==> src/rtl/register_write_controller_pkg.sv <==
// Shared widths, typedefs and FSM state encoding for the general-register write path.
package reg_pkg;
  localparam int unsigned REG_DATA_W  = 4;
  localparam int unsigned NUM_GP_REGS = 4;
  localparam int unsigned REG_ADDR_W  = 2;

  typedef logic [REG_ADDR_W-1:0] reg_addr_t;
  typedef logic [REG_DATA_W-1:0] reg_data_t;

  typedef enum logic [0:0] {IDLE, ISSUE} wr_state_t;
endpackage

==> src/rtl/register_write_controller_if.sv <==
// Result-source handshake bundle: ALU and memory-load valid/ready request channels.
interface register_write_controller_if
  import reg_pkg::*;
#(
  parameter int unsigned ADDR_W = REG_ADDR_W,
  parameter int unsigned DATA_W = REG_DATA_W
);
  logic              alu_valid;
  logic [ADDR_W-1:0] alu_dest;
  logic [DATA_W-1:0] alu_data;
  logic              alu_ready;
  logic              mem_valid;
  logic [ADDR_W-1:0] mem_dest;
  logic [DATA_W-1:0] mem_data;
  logic              mem_ready;

  modport master (
    output alu_valid, alu_dest, alu_data, mem_valid, mem_dest, mem_data,
    input  alu_ready, mem_ready
  );

  modport slave (
    input  alu_valid, alu_dest, alu_data, mem_valid, mem_dest, mem_data,
    output alu_ready, mem_ready
  );
endinterface

==> src/rtl/register_write_controller_rr_arbiter2.sv <==
// Two-requester round-robin arbiter; req[0] is the ALU, req[1] the memory load.
module rr_arbiter2 (
  input  logic       clock,
  input  logic       reset,
  input  logic       hold,
  input  logic [1:0] req,
  output logic [1:0] gnt
);
  // ptr_q names the requester that wins the next contested cycle.
  logic ptr_q, ptr_d;

  always_comb begin
    gnt   = 2'b00;
    ptr_d = ptr_q;
    if (!hold) begin
      if (&req) begin
        gnt[ptr_q] = 1'b1;
        ptr_d      = ~ptr_q;
      end else begin
        gnt = req;
      end
    end
  end

  always_ff @(posedge clock or negedge reset) begin
    if (!reset) begin
      ptr_q <= 1'b0;
    end else begin
      ptr_q <= ptr_d;
    end
  end
endmodule

==> src/rtl/register_write_controller.sv <==
// Arbitrates ALU/load results and turns each accepted one into a registered one-hot write pulse.
module register_write_controller
  import reg_pkg::*;
#(
  parameter int unsigned NUM_REGS = NUM_GP_REGS,
  parameter int unsigned ADDR_W   = REG_ADDR_W,
  parameter int unsigned DATA_W   = REG_DATA_W,
  parameter int unsigned CNT_W    = 8
) (
  input  logic                        clock,
  input  logic                        reset,
  input  logic                        freeze,
  register_write_controller_if.slave  src,
  output logic [NUM_REGS-1:0]         reg_set,
  output logic [DATA_W-1:0]           reg_value,
  output logic                        busy,
  output logic [CNT_W-1:0]            write_count,
  output logic                        err_dest
);
  logic [1:0]          gnt;
  logic                accept;
  logic [ADDR_W-1:0]   sel_dest;
  logic [DATA_W-1:0]   sel_data;
  logic                in_range;

  wr_state_t           state_q, state_d;
  logic [NUM_REGS-1:0] reg_set_q, reg_set_d;
  logic [DATA_W-1:0]   reg_value_q, reg_value_d;
  logic [CNT_W-1:0]    count_q, count_d;
  logic                err_q, err_d;

  rr_arbiter2 u_arb (
    .clock (clock),
    .reset (reset),
    .hold  (freeze),
    .req   ({src.mem_valid, src.alu_valid}),
    .gnt   (gnt)
  );

  assign src.alu_ready = gnt[0];
  assign src.mem_ready = gnt[1];

  assign accept   = |gnt;
  assign sel_dest = gnt[1] ? src.mem_dest : src.alu_dest;
  assign sel_data = gnt[1] ? src.mem_data : src.alu_data;
  assign in_range = 32'(sel_dest) < NUM_REGS;

  always_comb begin
    state_d     = state_q;
    reg_set_d   = '0;
    reg_value_d = reg_value_q;
    count_d     = count_q;
    err_d       = err_q;

    unique case (state_q)
      IDLE:    state_d = accept ? ISSUE : IDLE;
      ISSUE:   state_d = accept ? ISSUE : IDLE;
      default: state_d = IDLE;
    endcase

    if (accept) begin
      // Out-of-range writes are counted and flagged but never strobe a register.
      for (int unsigned i = 0; i < NUM_REGS; i++) begin
        reg_set_d[i] = (32'(sel_dest) == i);
      end
      reg_value_d = sel_data;
      count_d     = count_q + CNT_W'(1);
      if (!in_range) begin
        err_d = 1'b1;
      end
    end
  end

  always_ff @(posedge clock or negedge reset) begin
    if (!reset) begin
      state_q     <= IDLE;
      reg_set_q   <= '0;
      reg_value_q <= '0;
      count_q     <= '0;
      err_q       <= 1'b0;
    end else begin
      state_q     <= state_d;
      reg_set_q   <= reg_set_d;
      reg_value_q <= reg_value_d;
      count_q     <= count_d;
      err_q       <= err_d;
    end
  end

  assign reg_set     = reg_set_q;
  assign reg_value   = reg_value_q;
  assign busy        = (state_q == ISSUE);
  assign write_count = count_q;
  assign err_dest    = err_q;
endmodule

==> src/flat_wrapper.sv <==
// flat-port wrapper written by rule: the top's interface ports become plain ports
module register_write_controller_flat import reg_pkg::*;
#(
  parameter int unsigned NUM_REGS = NUM_GP_REGS,
  parameter int unsigned ADDR_W   = REG_ADDR_W,
  parameter int unsigned DATA_W   = REG_DATA_W,
  parameter int unsigned CNT_W    = 8
)
  (clock, reset, freeze, reg_set, reg_value, busy, write_count, err_dest, src_alu_valid, src_alu_dest, src_alu_data, src_mem_valid, src_mem_dest, src_mem_data, src_alu_ready, src_mem_ready);
  register_write_controller_if #(.ADDR_W(ADDR_W), .DATA_W(DATA_W)) src_i ();
  input  logic clock;
  input  logic reset;
  input  logic freeze;
  output logic [NUM_REGS-1:0] reg_set;
  output logic [DATA_W-1:0] reg_value;
  output logic busy;
  output logic [CNT_W-1:0] write_count;
  output logic err_dest;
  input wire logic [$bits(src_i.alu_valid)-1:0] src_alu_valid;
  input wire logic [$bits(src_i.alu_dest)-1:0] src_alu_dest;
  input wire logic [$bits(src_i.alu_data)-1:0] src_alu_data;
  input wire logic [$bits(src_i.mem_valid)-1:0] src_mem_valid;
  input wire logic [$bits(src_i.mem_dest)-1:0] src_mem_dest;
  input wire logic [$bits(src_i.mem_data)-1:0] src_mem_data;
  output wire logic [$bits(src_i.alu_ready)-1:0] src_alu_ready;
  output wire logic [$bits(src_i.mem_ready)-1:0] src_mem_ready;
  assign src_i.alu_valid = src_alu_valid;
  assign src_i.alu_dest = src_alu_dest;
  assign src_i.alu_data = src_alu_data;
  assign src_i.mem_valid = src_mem_valid;
  assign src_i.mem_dest = src_mem_dest;
  assign src_i.mem_data = src_mem_data;
  assign src_alu_ready = src_i.alu_ready;
  assign src_mem_ready = src_i.mem_ready;
  register_write_controller #(.NUM_REGS(NUM_REGS), .ADDR_W(ADDR_W), .DATA_W(DATA_W), .CNT_W(CNT_W)) u_core (.clock(clock), .reset(reset), .freeze(freeze), .src(src_i), .reg_set(reg_set), .reg_value(reg_value), .busy(busy), .write_count(write_count), .err_dest(err_dest));
endmodule
==> config.mk <==
export PLATFORM = asap7
export DESIGN_NAME = register_write_controller_flat
export DESIGN_NICKNAME = d
export VERILOG_FILES = /design/src/rtl/register_write_controller_pkg.sv /design/src/rtl/register_write_controller_if.sv /design/src/rtl/register_write_controller_rr_arbiter2.sv /design/src/rtl/register_write_controller.sv /design/src/flat_wrapper.sv
export SDC_FILE = /design/constraint.sdc
export NUM_CORES = 1
export LEC_CHECK = 0
export ABC_AREA = 1
export BUFFER_PORTS_ARGS = -buffer_cell BUFx2_ASAP7_75t_R
export CORE_UTILIZATION = 46
export CORNER = BC
export CTS_CLUSTER_DIAMETER = 50
export DETAILED_ROUTE_END_ITERATION = 12
export PLACE_DENSITY = 0.76
export RECOVER_POWER = 100
export SETUP_SLACK_MARGIN = 5.0
export SYNTH_ARGS = -nofsm -noshare
export SYNTH_HDL_FRONTEND = slang
export SYNTH_SLANG_ARGS = --single-unit
==> constraint.sdc <==
# times in ps, capacitances in fF
create_clock -name clock -period 140 [get_ports clock]
set_clock_uncertainty 10 [all_clocks]
set_input_delay 7 -clock clock [delete_from_list [all_inputs] [get_ports clock]]
set_output_delay 7 -clock clock [all_outputs]
set_load 0.5 [all_outputs]
==> results of run 1 <==
[final timing paths]
path / end / slack (ps) / cells past startpoint
setup / recovery: src_alu_ready / -16 / 3
hold / removal: u_core.reg_set[3] / 1 / 4
setup reg to reg: u_core.write_count[7] / -10 / 6
hold reg to reg: u_core.reg_value[1] / 31 / 1
max in group asynchronous: u_core.reg_value[1] / 104 / 4
min in group clock: u_core.reg_set[1] / 2 / 6
[report_power, final]
part           total [mW]  switching, mW  internal (mW)
clock network       0.123         0.0615         0.0611
registers           0.294         0.0473          0.247
logic               0.426          0.186          0.239
[per-stage QoR]
step | hold WS [ps] | cells | util (%) | setup slack [ps]
after floorplan | -19.90 | 118 | - | -10.63
after global placement | 5.057 | 200 | 64.86 | -7.799
after detailed placement | 5.184 | 200 | 64.86 | -9.821
after CTS | 0.3757 | 241 | 75.48 | -15.24
after global routing | 2.392 | 244 | 76.71 | -19.43
final | 1.143 | 244 | 76.71 | -16.25
[state kept, by name, summed over array words and instances, names as in the netlist]
register	cells
u_core.busy	1
u_core.reg_set	4
u_core.u_arb.ptr_q	1
u_core.reg_value	4
u_core.write_count	8
[metal layers]
metal  wire [um]  share of wire, %  vias up  global-route usage, %
M1             -                 -      483                      -
M2            93                29      612                  11.67
M3           179                56       67                  15.92
M4            30               9.4       23                  3.180
M5            16               5.0        0                  3.319
M6             0                 0        0                      0
M7             0                 0        -                      0
[final cells by class]
class                           count  area (um^2)  share of cell area, %
Clock buffer                        4       0.3937                  1.676
Timing Repair Buffer               84        6.488                  27.62
Multi-Input combinational cell     55        6.474                  27.56
Tie cell                           19       0.8311                  3.538
Tap cell                           40        1.166                  4.966
Sequential cell                    18        6.823                  29.05
Inverter                           24        1.312                  5.587
[kinds of logic (layout without fill, tap and decap cells)]
| group | count (synthesis) | after routing | share of synthesized area [%] |
|---|---|---|---|
| buf+inv | 26 | 112 | 10.44 |
| xor+xnor | 6 | 6 | 6.537 |
| other cells | 2 | 19 | 0.5854 |
| simple gates | 33 | 33 | 23.80 |
| flops | 18 | 18 | 45.66 |
| compound gates | 16 | 16 | 12.98 |
[layout by cell type, fill, tap and decap left out]
cell	netlist	layout
NAND2x2	5	5
TIEHIx1	1	18
NOR2x1	12	12
NAND3x1	1	1
INVx8	1	1
BUFx3	0	15
BUFx6f	0	2
NOR2x2	3	3
XOR2x1	1	1
NAND2x1	9	9
AOI21x1	6	6
INVx1	20	14
XOR2x2	5	5
OR2x2	1	1
INVx3	2	2
AO21x1	1	1
OAI21x1	3	3
BUFx2	1	70
NOR3x1	1	1
AOI22x1	4	4
OA21x2	1	1
DFFASRHQNx1	18	18
OA211x2	1	1
TIELOx1	1	1
INVx2	1	7
AND2x4	1	1
BUFx8	0	1
[critical path, delay by kind of cell (launching register included)]
family,cells,cell delay (ps)
flip-flops,1,52
AO/OA/AOI/OAI,1,22
buffers and inverters,2,32
[timing repair]
item / 4_1_cts / 5_1_grt
hold endpoints to repair: 27 / 0
setup buffers: 4 / 3
hold buffers: 33 / 0
resized for setup: 5 / 6
pin swaps: 8 / 5
endpoints found under the setup margin: 17 / 20
==> impl_results.md, run 1 <==
- Yosys warning total: 1
- Die area: 59.27 um^2
- Grt total ovfl: 0
- Hold/Removal Path Class: in -> async
- Outcome: finished, violations left
- Final WL: 320 um
- Final hold viol count: 0
- Seq/Total Area, Yosys: 45.66%
- Crit end category: primary output
- DP HPWL: 214.3 um
- Max-cap violations: 0
- Leakage: 11.86 nW
- Slowest CP cell: DFFASRHQNx1
- Via count: 1185
- Htree depth: 1
- VDD IR max: 24440 uV
- Failing checks: setup timing
- Relative slew slack: 81.83%
- Routed Antenna Nets: 0
- CP startpoint: u_core.u_arb.ptr_q
- CP Data Arrival Time: 139 ps
- Distinct cells, synth: 25
- Core area: 30.62 um^2
- Worst slew pin tran: 58.13 ps
- CTS tree: done
- Number of port buffers: 35
- Final setup violating endpoints: 15
- Fin crit period: 156.3 ps
- Synth area leader: DFFASRHQNx1
- Setup WS post-layout: -16.25 ps
- Pre-Repair DR Iteration Count: 2
- Filler cells: 167
- CTS Buffer Depth: 2
- Critical path startpoint category: flop
- Synthesized area: 14.94 um^2
- Ys async rst share: 100.0%
- RSZ-0062 raised after global routing: true
- Worst EP required: 123 ps
- Fmax achieved: 6400 MHz
- Final Cell Area: 23.49 um^2
- NumNets Final: 222
- First-pass GRT wire length: 521 um
- Antenna Cells: 0
- Share of the synthesized area in the top cell type: 45.66%
- Worst-Skew Late Latency: 33 ps
- Post-Syn Area per Cell: 0.1480 um^2
- TritonCTS buffer count: 3
- CP max stage delay: 52 ps
- Root Driver: BUFx2
- Power Total: 0.8424 mW
- DR WL/cell: 1.311 um
- Fin crit share: 111.6%
- Clock sink count: 18
- DR iter-0 viols: 9
- Post-synth top cells: 20 x INVx1, 18 x DFFASRHQNx1, 12 x NOR2x1
- P&R area growth vs syn: 57.18%
- Most common cell in the netlist: INVx1
- Pins Over Slew Limit: 0
- Vias/cell: 4.857
- Worst-path clk slew: 24 ps
- Cell mode on critical path: BUFx3
- Die Y: 7.699 um
- Cell row count: 20
- # DRC: 0
- Placer congestion estimate: 0.5301
- Vias in the first global route: 1286
- Share of cells above drive strength 1: 56.37%
- Area after DPL: 19.86 um^2
- CP Max Fanout: 2
- Starting Density: 48.81%
- Top cells by area, synth: DFFASRHQNx1 46%, NOR2x1 7.0%, INVx1 5.9%, XOR2x2 5.4%, NAND2x1 5.3%
- Pin count of the biggest net entering global routing: 19
- Cell count after synthesis: 101
- Number of synthesized register bits: 18
- Power density cells: 35870 nW/um^2
- Setup_tns: -111.9 ps
- GRT Total Usage: 7.033%
- Die W: 7.699 um
- Io pins: 37
- Ys flop type: DFFASRHQNx1
- Worst r2r src: u_core.write_count[2]
- Crit path kind: reg -> out
- Crit path cell chain: BUFx3 > OA211x2 > BUFx3
No activity file was read; power rests on OpenSTA's default activity.
==> run 2, diff against run 1 <==
--- a/config.mk
+++ b/config.mk
@@ -7,10 +7,12 @@
 export LEC_CHECK = 0
 export ABC_AREA = 1
 export BUFFER_PORTS_ARGS = -buffer_cell BUFx2_ASAP7_75t_R
+export CORE_MARGIN = 1.2
 export CORE_UTILIZATION = 46
 export CORNER = BC
 export CTS_CLUSTER_DIAMETER = 50
 export DETAILED_ROUTE_END_ITERATION = 12
+export GPL_TIMING_DRIVEN = 0
 export PLACE_DENSITY = 0.76
 export RECOVER_POWER = 100
 export SETUP_SLACK_MARGIN = 5.0
==> run 2 against run 1 <==
  * The flow still finishes with violations (setup timing)
  * Non-clock buffer count shrank 8
  * Sequential cell count is the same
  * Via count down 4.7%
  * Cell area shrank 3.5%
  * Final cell count decreased by 3.7%
  * First-iteration DRC count down 44%
  * Hold slack worse by 1.0 ps
  * Global-route usage down 1.2 points
  * Total power fell by 6.9%
  * Sequential power about the same
  * Die area is 11% higher
  * Fmax is 1.3% higher
  * Critical endpoint unchanged
  * Highest routed layer unchanged
==> impl_results.md, run 2 (same netlist as run 1, synthesis figures left out) <==
- Outcome: finished, violations left
- Failing checks: setup timing
- Power density cells: 34620 nW/um^2
- DR iter-0 viols: 5
- Pre-Repair DR Iteration Count: 2
- Die Y: 8.099 um
- Leading cell type in the layout, fill and taps excluded: BUFx2
- Number of port buffers: 35
- Die area: 65.59 um^2
- Root Driver: BUFx2
- Fin crit share: 110.2%
- Fmax achieved: 6480 MHz
- Leakage: 11.23 nW
- Crit path kind: reg -> out
- Crit end category: primary output
- Max FFs per register: 8
- Max-cap violations: 0
- Post-Place Cells: 193
- First-pass GRT wire length: 507 um
- Final WL: 292 um
- Core area: 30.33 um^2
- Grt total ovfl: 0
- Cell row count: 20
- Io pins: 37
- # DRC: 0
- Pin count of the biggest net entering global routing: 19
- Final hold viol count: 0
- Routed Antenna Nets: 0
- VDD IR max: 19730 uV
- Filler cells: 163
- Worst-path clk slew: 22 ps
- Worst Path Buf+Inv: 2
- TritonCTS buffer count: 3
- Final Util: 74.71%
- CP startpoint: u_core.u_arb.ptr_q
- Die W: 8.099 um
- Slowest CP cell: DFFASRHQNx1
- Crit path cell chain: BUFx3 > OA211x2 > BUFx3
- CTS Buffer Depth: 2
- Worst r2r src: u_core.write_count[2]
- Clock sink count: 18
- Hold/Removal Path Class: in -> reg
- Most frequent cells in the layout: 66 x BUFx2, 18 x DFFASRHQNx1, 18 x TIEHIx1, 15 x INVx1, 12 x BUFx3
- Hold Path Origin: src_alu_data[0]
- Relative slew slack: 81.14%
- Worst EP required: 123 ps
- Cell mode on critical path: BUFx3
- DR WL/cell: 1.243 um
- Via count: 1129
- CTS tree: done
- Placer congestion estimate: 0.4769
- Vias/cell: 4.804
- CP Data Arrival Time: 137 ps
- Pins Over Slew Limit: 0
- CP Max Fanout: 2
- Htree depth: 1
- Fin crit period: 154.3 ps
- DP HPWL: 215.5 um
- Cell family with most CP delay: flip-flops
- Final setup violating endpoints: 15
- Antenna Cells: 0
- NumNets Final: 214
- Worst-Skew Late Latency: 33 ps
- Share of cells above drive strength 1: 54.36%
- Critical path startpoint category: flop
- Worst slew pin tran: 60.35 ps
- RSZ-0062 raised after global routing: true
- P&R area growth vs syn: 51.61%
- Setup WS pre-CTS: -17.51 ps
- Starting Density: 49.28%
- Setup WS post-layout: -14.32 ps
- GRT Total Usage: 5.862%
- CP max stage delay: 52 ps
- Final cell count without fillers: 235
- Vias in the first global route: 1221
==> run 2: cell types whose count changed in the layout (fill, tap and decap cells not counted), sizes merged <==
cell | previous run | this run
BUF | 88 | 79
==> run 2: repair_timing <==
action                                  in CTS  in global routing
pin swaps                                    9                  7
gates resized for setup                      6                  5
hold buffers                                27                  0
endpoints found under the setup margin      16                 21
endpoints found under the hold margin       27                  0
setup buffers                                9                  3
==> run 2: layout make-up <==
class	count	area (um^2)	share of cell area [%]
sequential	18	6.823	30.12
clock buffer	3	0.2187	0.9653
inverter	24	1.298	5.727
buffer	2	0.1458	0.6435
timing repair buffer	74	5.642	24.90
multi-input combinational	55	6.532	28.83
tie	19	0.8311	3.668
tap	40	1.166	5.148
==> run 2: path summary, 6_finish.rpt <==
path | slack [ps] | end | cells past startpoint
hold reg to reg | 31 | u_core.reg_value[0] | 1
setup reg to reg | -9 | u_core.write_count[7] | 6
min in group asynchronous | 0.5 | u_core.write_count[3] | 4
hold / removal | 0.1 | u_core.reg_value[0] | 5
setup / recovery | -14 | src_alu_ready | 3
max in group asynchronous | 103 | u_core.reg_value[1] | 4
==> run 2: power by group <==
| part | total (mW) | switching, mW | internal [mW] |
|---|---|---|---|
| logic | 0.405 | 0.184 | 0.221 |
| registers | 0.292 | 0.0448 | 0.247 |
| clock network | 0.0877 | 0.0583 | 0.0294 |
==> run 2: worst min-delay path, cell delays in order <==
cell     delay [ps]
BUFx2            10
BUFx2            12
BUFx2            12
NAND2x1           8
AOI22x1           7
==> run 2: through the flow <==
stage                     hold slack (ps)  setup TNS (ps)  power [mW]  instance area, um^2
after floorplan                    -19.90          -62.03      0.5182                15.69
after global placement              5.240          -115.4      0.6065                19.41
after detailed placement            5.030          -135.8      0.6132                19.41
after CTS                          0.1158          -95.89      0.7624                22.48
after global routing               0.1670          -183.4      0.8161                22.66
final                              0.1246          -105.6      0.7844                22.66
==> run 2: per-layer routing <==
layer	vias up	track usage (%)	wire length, um
M7	-	0	0
M6	0	0	0
M5	0	2.708	17
M4	18	3.014	31
M3	59	12.70	150
M2	587	10.22	92
M1	465	-	-
==> run 3, diff against run 2 <==
--- a/config.mk
+++ b/config.mk
@@ -7,13 +7,15 @@
 export LEC_CHECK = 0
 export ABC_AREA = 1
 export BUFFER_PORTS_ARGS = -buffer_cell BUFx2_ASAP7_75t_R
+export CELL_PAD_IN_SITES_DETAIL_PLACEMENT = 1
+export CELL_PAD_IN_SITES_GLOBAL_PLACEMENT = 2
 export CORE_MARGIN = 1.2
-export CORE_UTILIZATION = 46
+export CORE_UTILIZATION = 29
 export CORNER = BC
 export CTS_CLUSTER_DIAMETER = 50
 export DETAILED_ROUTE_END_ITERATION = 12
 export GPL_TIMING_DRIVEN = 0
-export PLACE_DENSITY = 0.76
+export PLACE_DENSITY_LB_ADDON = 0.1
 export RECOVER_POWER = 100
 export SETUP_SLACK_MARGIN = 5.0
 export SYNTH_ARGS = -nofsm -noshare
==> run 3 against run 2 <==
  * The flow still finishes with violations (setup timing)
  * Count of clock-buffer cells in the layout rose by 1
  * Critical path depth rose by 4
  * Global-route usage fell by 0.92 points
  * Largest power group unchanged
  * Hold slack improved by 0.82 ps
  * Sequential cell count did not move
  * Cell area rose by 7.4%
  * Clock power rose by 46%
  * Non-clock buffer count rose by 12
  * Routed wire length rose by 18%
  * Highest routed layer unchanged
==> impl_results.md, run 3 (same netlist as run 1, synthesis figures left out) <==
- Io pins: 37
- Die Y: 9.578 um
- CTS tree: done
- Antenna Cells: 0
- Area after DPL: 19.76 um^2
- Fin crit share: 113.3%
- Outcome: finished, violations left
- Sw Ratio: 35.19%
- Most frequent cells in the layout: 70 x BUFx2, 19 x BUFx3, 18 x DFFASRHQNx1, 18 x TIEHIx1, 13 x INVx1
- Pre-Repair DR Iteration Count: 2
- # DRC: 0
- Max-cap violations: 0
- Relative slew slack: 80.89%
- DR WL/cell: 1.327 um
- Reg power frac: 33.9%
- Final hold viol count: 0
- Crit end category: flop
- GRT Total Usage: 4.946%
- Die W: 9.578 um
- Fin crit period: 158.6 ps
- DP HPWL: 229.9 um
- Placer congestion estimate: 0.4824
- Worst-Skew Late Latency: 33 ps
- Via count: 1191
- Crit path kind: reg -> reg
- Int Pwr: 0.5615 mW
- Final cell count without fillers: 260
- Setup WS pre-CTS: -19.06 ps
- Hold/Removal Path Class: in -> reg
- Fmax achieved: 6305 MHz
- Max FFs per register: 8
- Htree depth: 1
- Power density cells: 35600 nW/um^2
- Final Cell Area: 24.33 um^2
- RSZ-0062 raised after global routing: true
- P&R area growth vs syn: 62.83%
- Cell row count: 26
- Filler cells: 379
- DR iter-0 viols: 20
- NetSw: 0.3049 mW
- Leading cell type in the layout, fill and taps excluded: BUFx2
- Share of cells above drive strength 1: 57.69%
- Critical path startpoint category: flop
- Worst hold margin: 0.9440 ps
- Number of port buffers: 35
- Grt total ovfl: 0
- Wire length on M4: 32 um
- Die area: 91.74 um^2
- Comb power frac: 51.4%
- Clock share of power: 14.7%
- Final WL: 345 um
- CP Data Arrival Time: 172 ps
- Pins Over Slew Limit: 0
- Routed M3 length: 170 um
- Starting Density: 29.86%
- NumNets Final: 226
- Vias in the first global route: 1265
- Worst EP required: 154 ps
- Power Total: 0.8664 mW
- Routed Antenna Nets: 0
- Failing checks: setup timing
- FF/Latch Area: 6.823 um^2
- Worst-path clk slew: 25 ps
- Leakage: 12.47 nW
- Final setup violating endpoints: 15
- Multi-input gate area: 6.474 um^2
- CP Max Fanout: 3
- CTS Buffer Depth: 2
- Root Driver: BUFx2
- Clock sink count: 18
- Setup WS post-layout: -18.59 ps
- TritonCTS buffer count: 3
- Vias/cell: 4.581
- Pin count of the biggest net entering global routing: 19
- Core area: 50.04 um^2
- Routed M2 length: 120 um
- Post-Place Cells: 205
- Worst slew pin tran: 61.14 ps
- VDD IR max: 5625 uV
- First-pass GRT wire length: 562 um
-- run 3: cell count changes in the layout (fill, tap and decap cells not counted), sizes merged --
| cell | previous run | this run |
|---|---|---|
| BUF | 79 | 92 |
-- run 3: layer usage --
metal | GRT usage, % | share of wire, %
M5 | 2.314 | 6.1
M2 | 8.657 | 35
M4 | 2.585 | 9.3
M6 | 0 | 0
M7 | 0 | 0
M3 | 10.56 | 49
-- run 3: worst paths after layout --
| kind | start | to | slack (ps) | cells past startpoint |
|---|---|---|---|---|
| worst min register to register | u_core.reg_value[3] | u_core.reg_value[3] | 31 | 1 |
| worst max-delay path | u_core.u_arb.ptr_q | u_core.reg_set[3] | -19 | 7 |
| worst max register to register | u_core.u_arb.ptr_q | u_core.reg_set[3] | -19 | 7 |
| min in group asynchronous | reset | u_core.write_count[6] | 12 | 5 |
| max in group asynchronous | reset | u_core.reg_value[0] | 93 | 5 |
| worst min-delay path | src_alu_dest[0] | u_core.reg_set[3] | 0.9 | 5 |
-- run 3: repair_timing --
item	CTS	global route
hold buffers	34	1
setup buffers	8	8
pin swaps	6	10
endpoints found under the setup margin	17	23
gates resized for setup	7	7
hold endpoints to repair	27	1
-- run 3: layout make-up --
cell class	instances	area share [%]
Buffer	2	1.378
Sequential cell	18	28.04
Clock buffer	4	1.618
Tap cell	52	6.231
Inverter	24	5.512
Timing Repair Buffer	86	27.20
Tie cell	19	3.415
Multi-Input combinational cell	55	26.60
-- run 3: metrics by stage --
stage | TNS (ps) | util, %
final | -166.2 | 48.63
after global routing | -242.6 | 48.63
after CTS | -211.1 | 46.94
after detailed placement | -144.7 | 39.48
after global placement | -144.7 | 39.48
after floorplan | -62.03 | -
-- run 3: critical path, cell delays in order, from the launching register on --
cell	delay [ps]
DFFASRHQNx1	54
NAND2x2	12
BUFx6f	15
NAND2x2	9
OR2x2	18
NAND2x2	7
BUFx3	15
NOR2x1	7
-- run 3: power groups by stage --
stage	clock (mW)	sequential, mW	combinational [mW]
3_3_place_gp	0	0.305	0.306
5_1_grt	0.136	0.298	0.470
6_report	0.128	0.293	0.445
2_1_floorplan	0	0.301	0.217
3_5_place_dp	0	0.306	0.307
4_1_cts	0.129	0.295	0.379
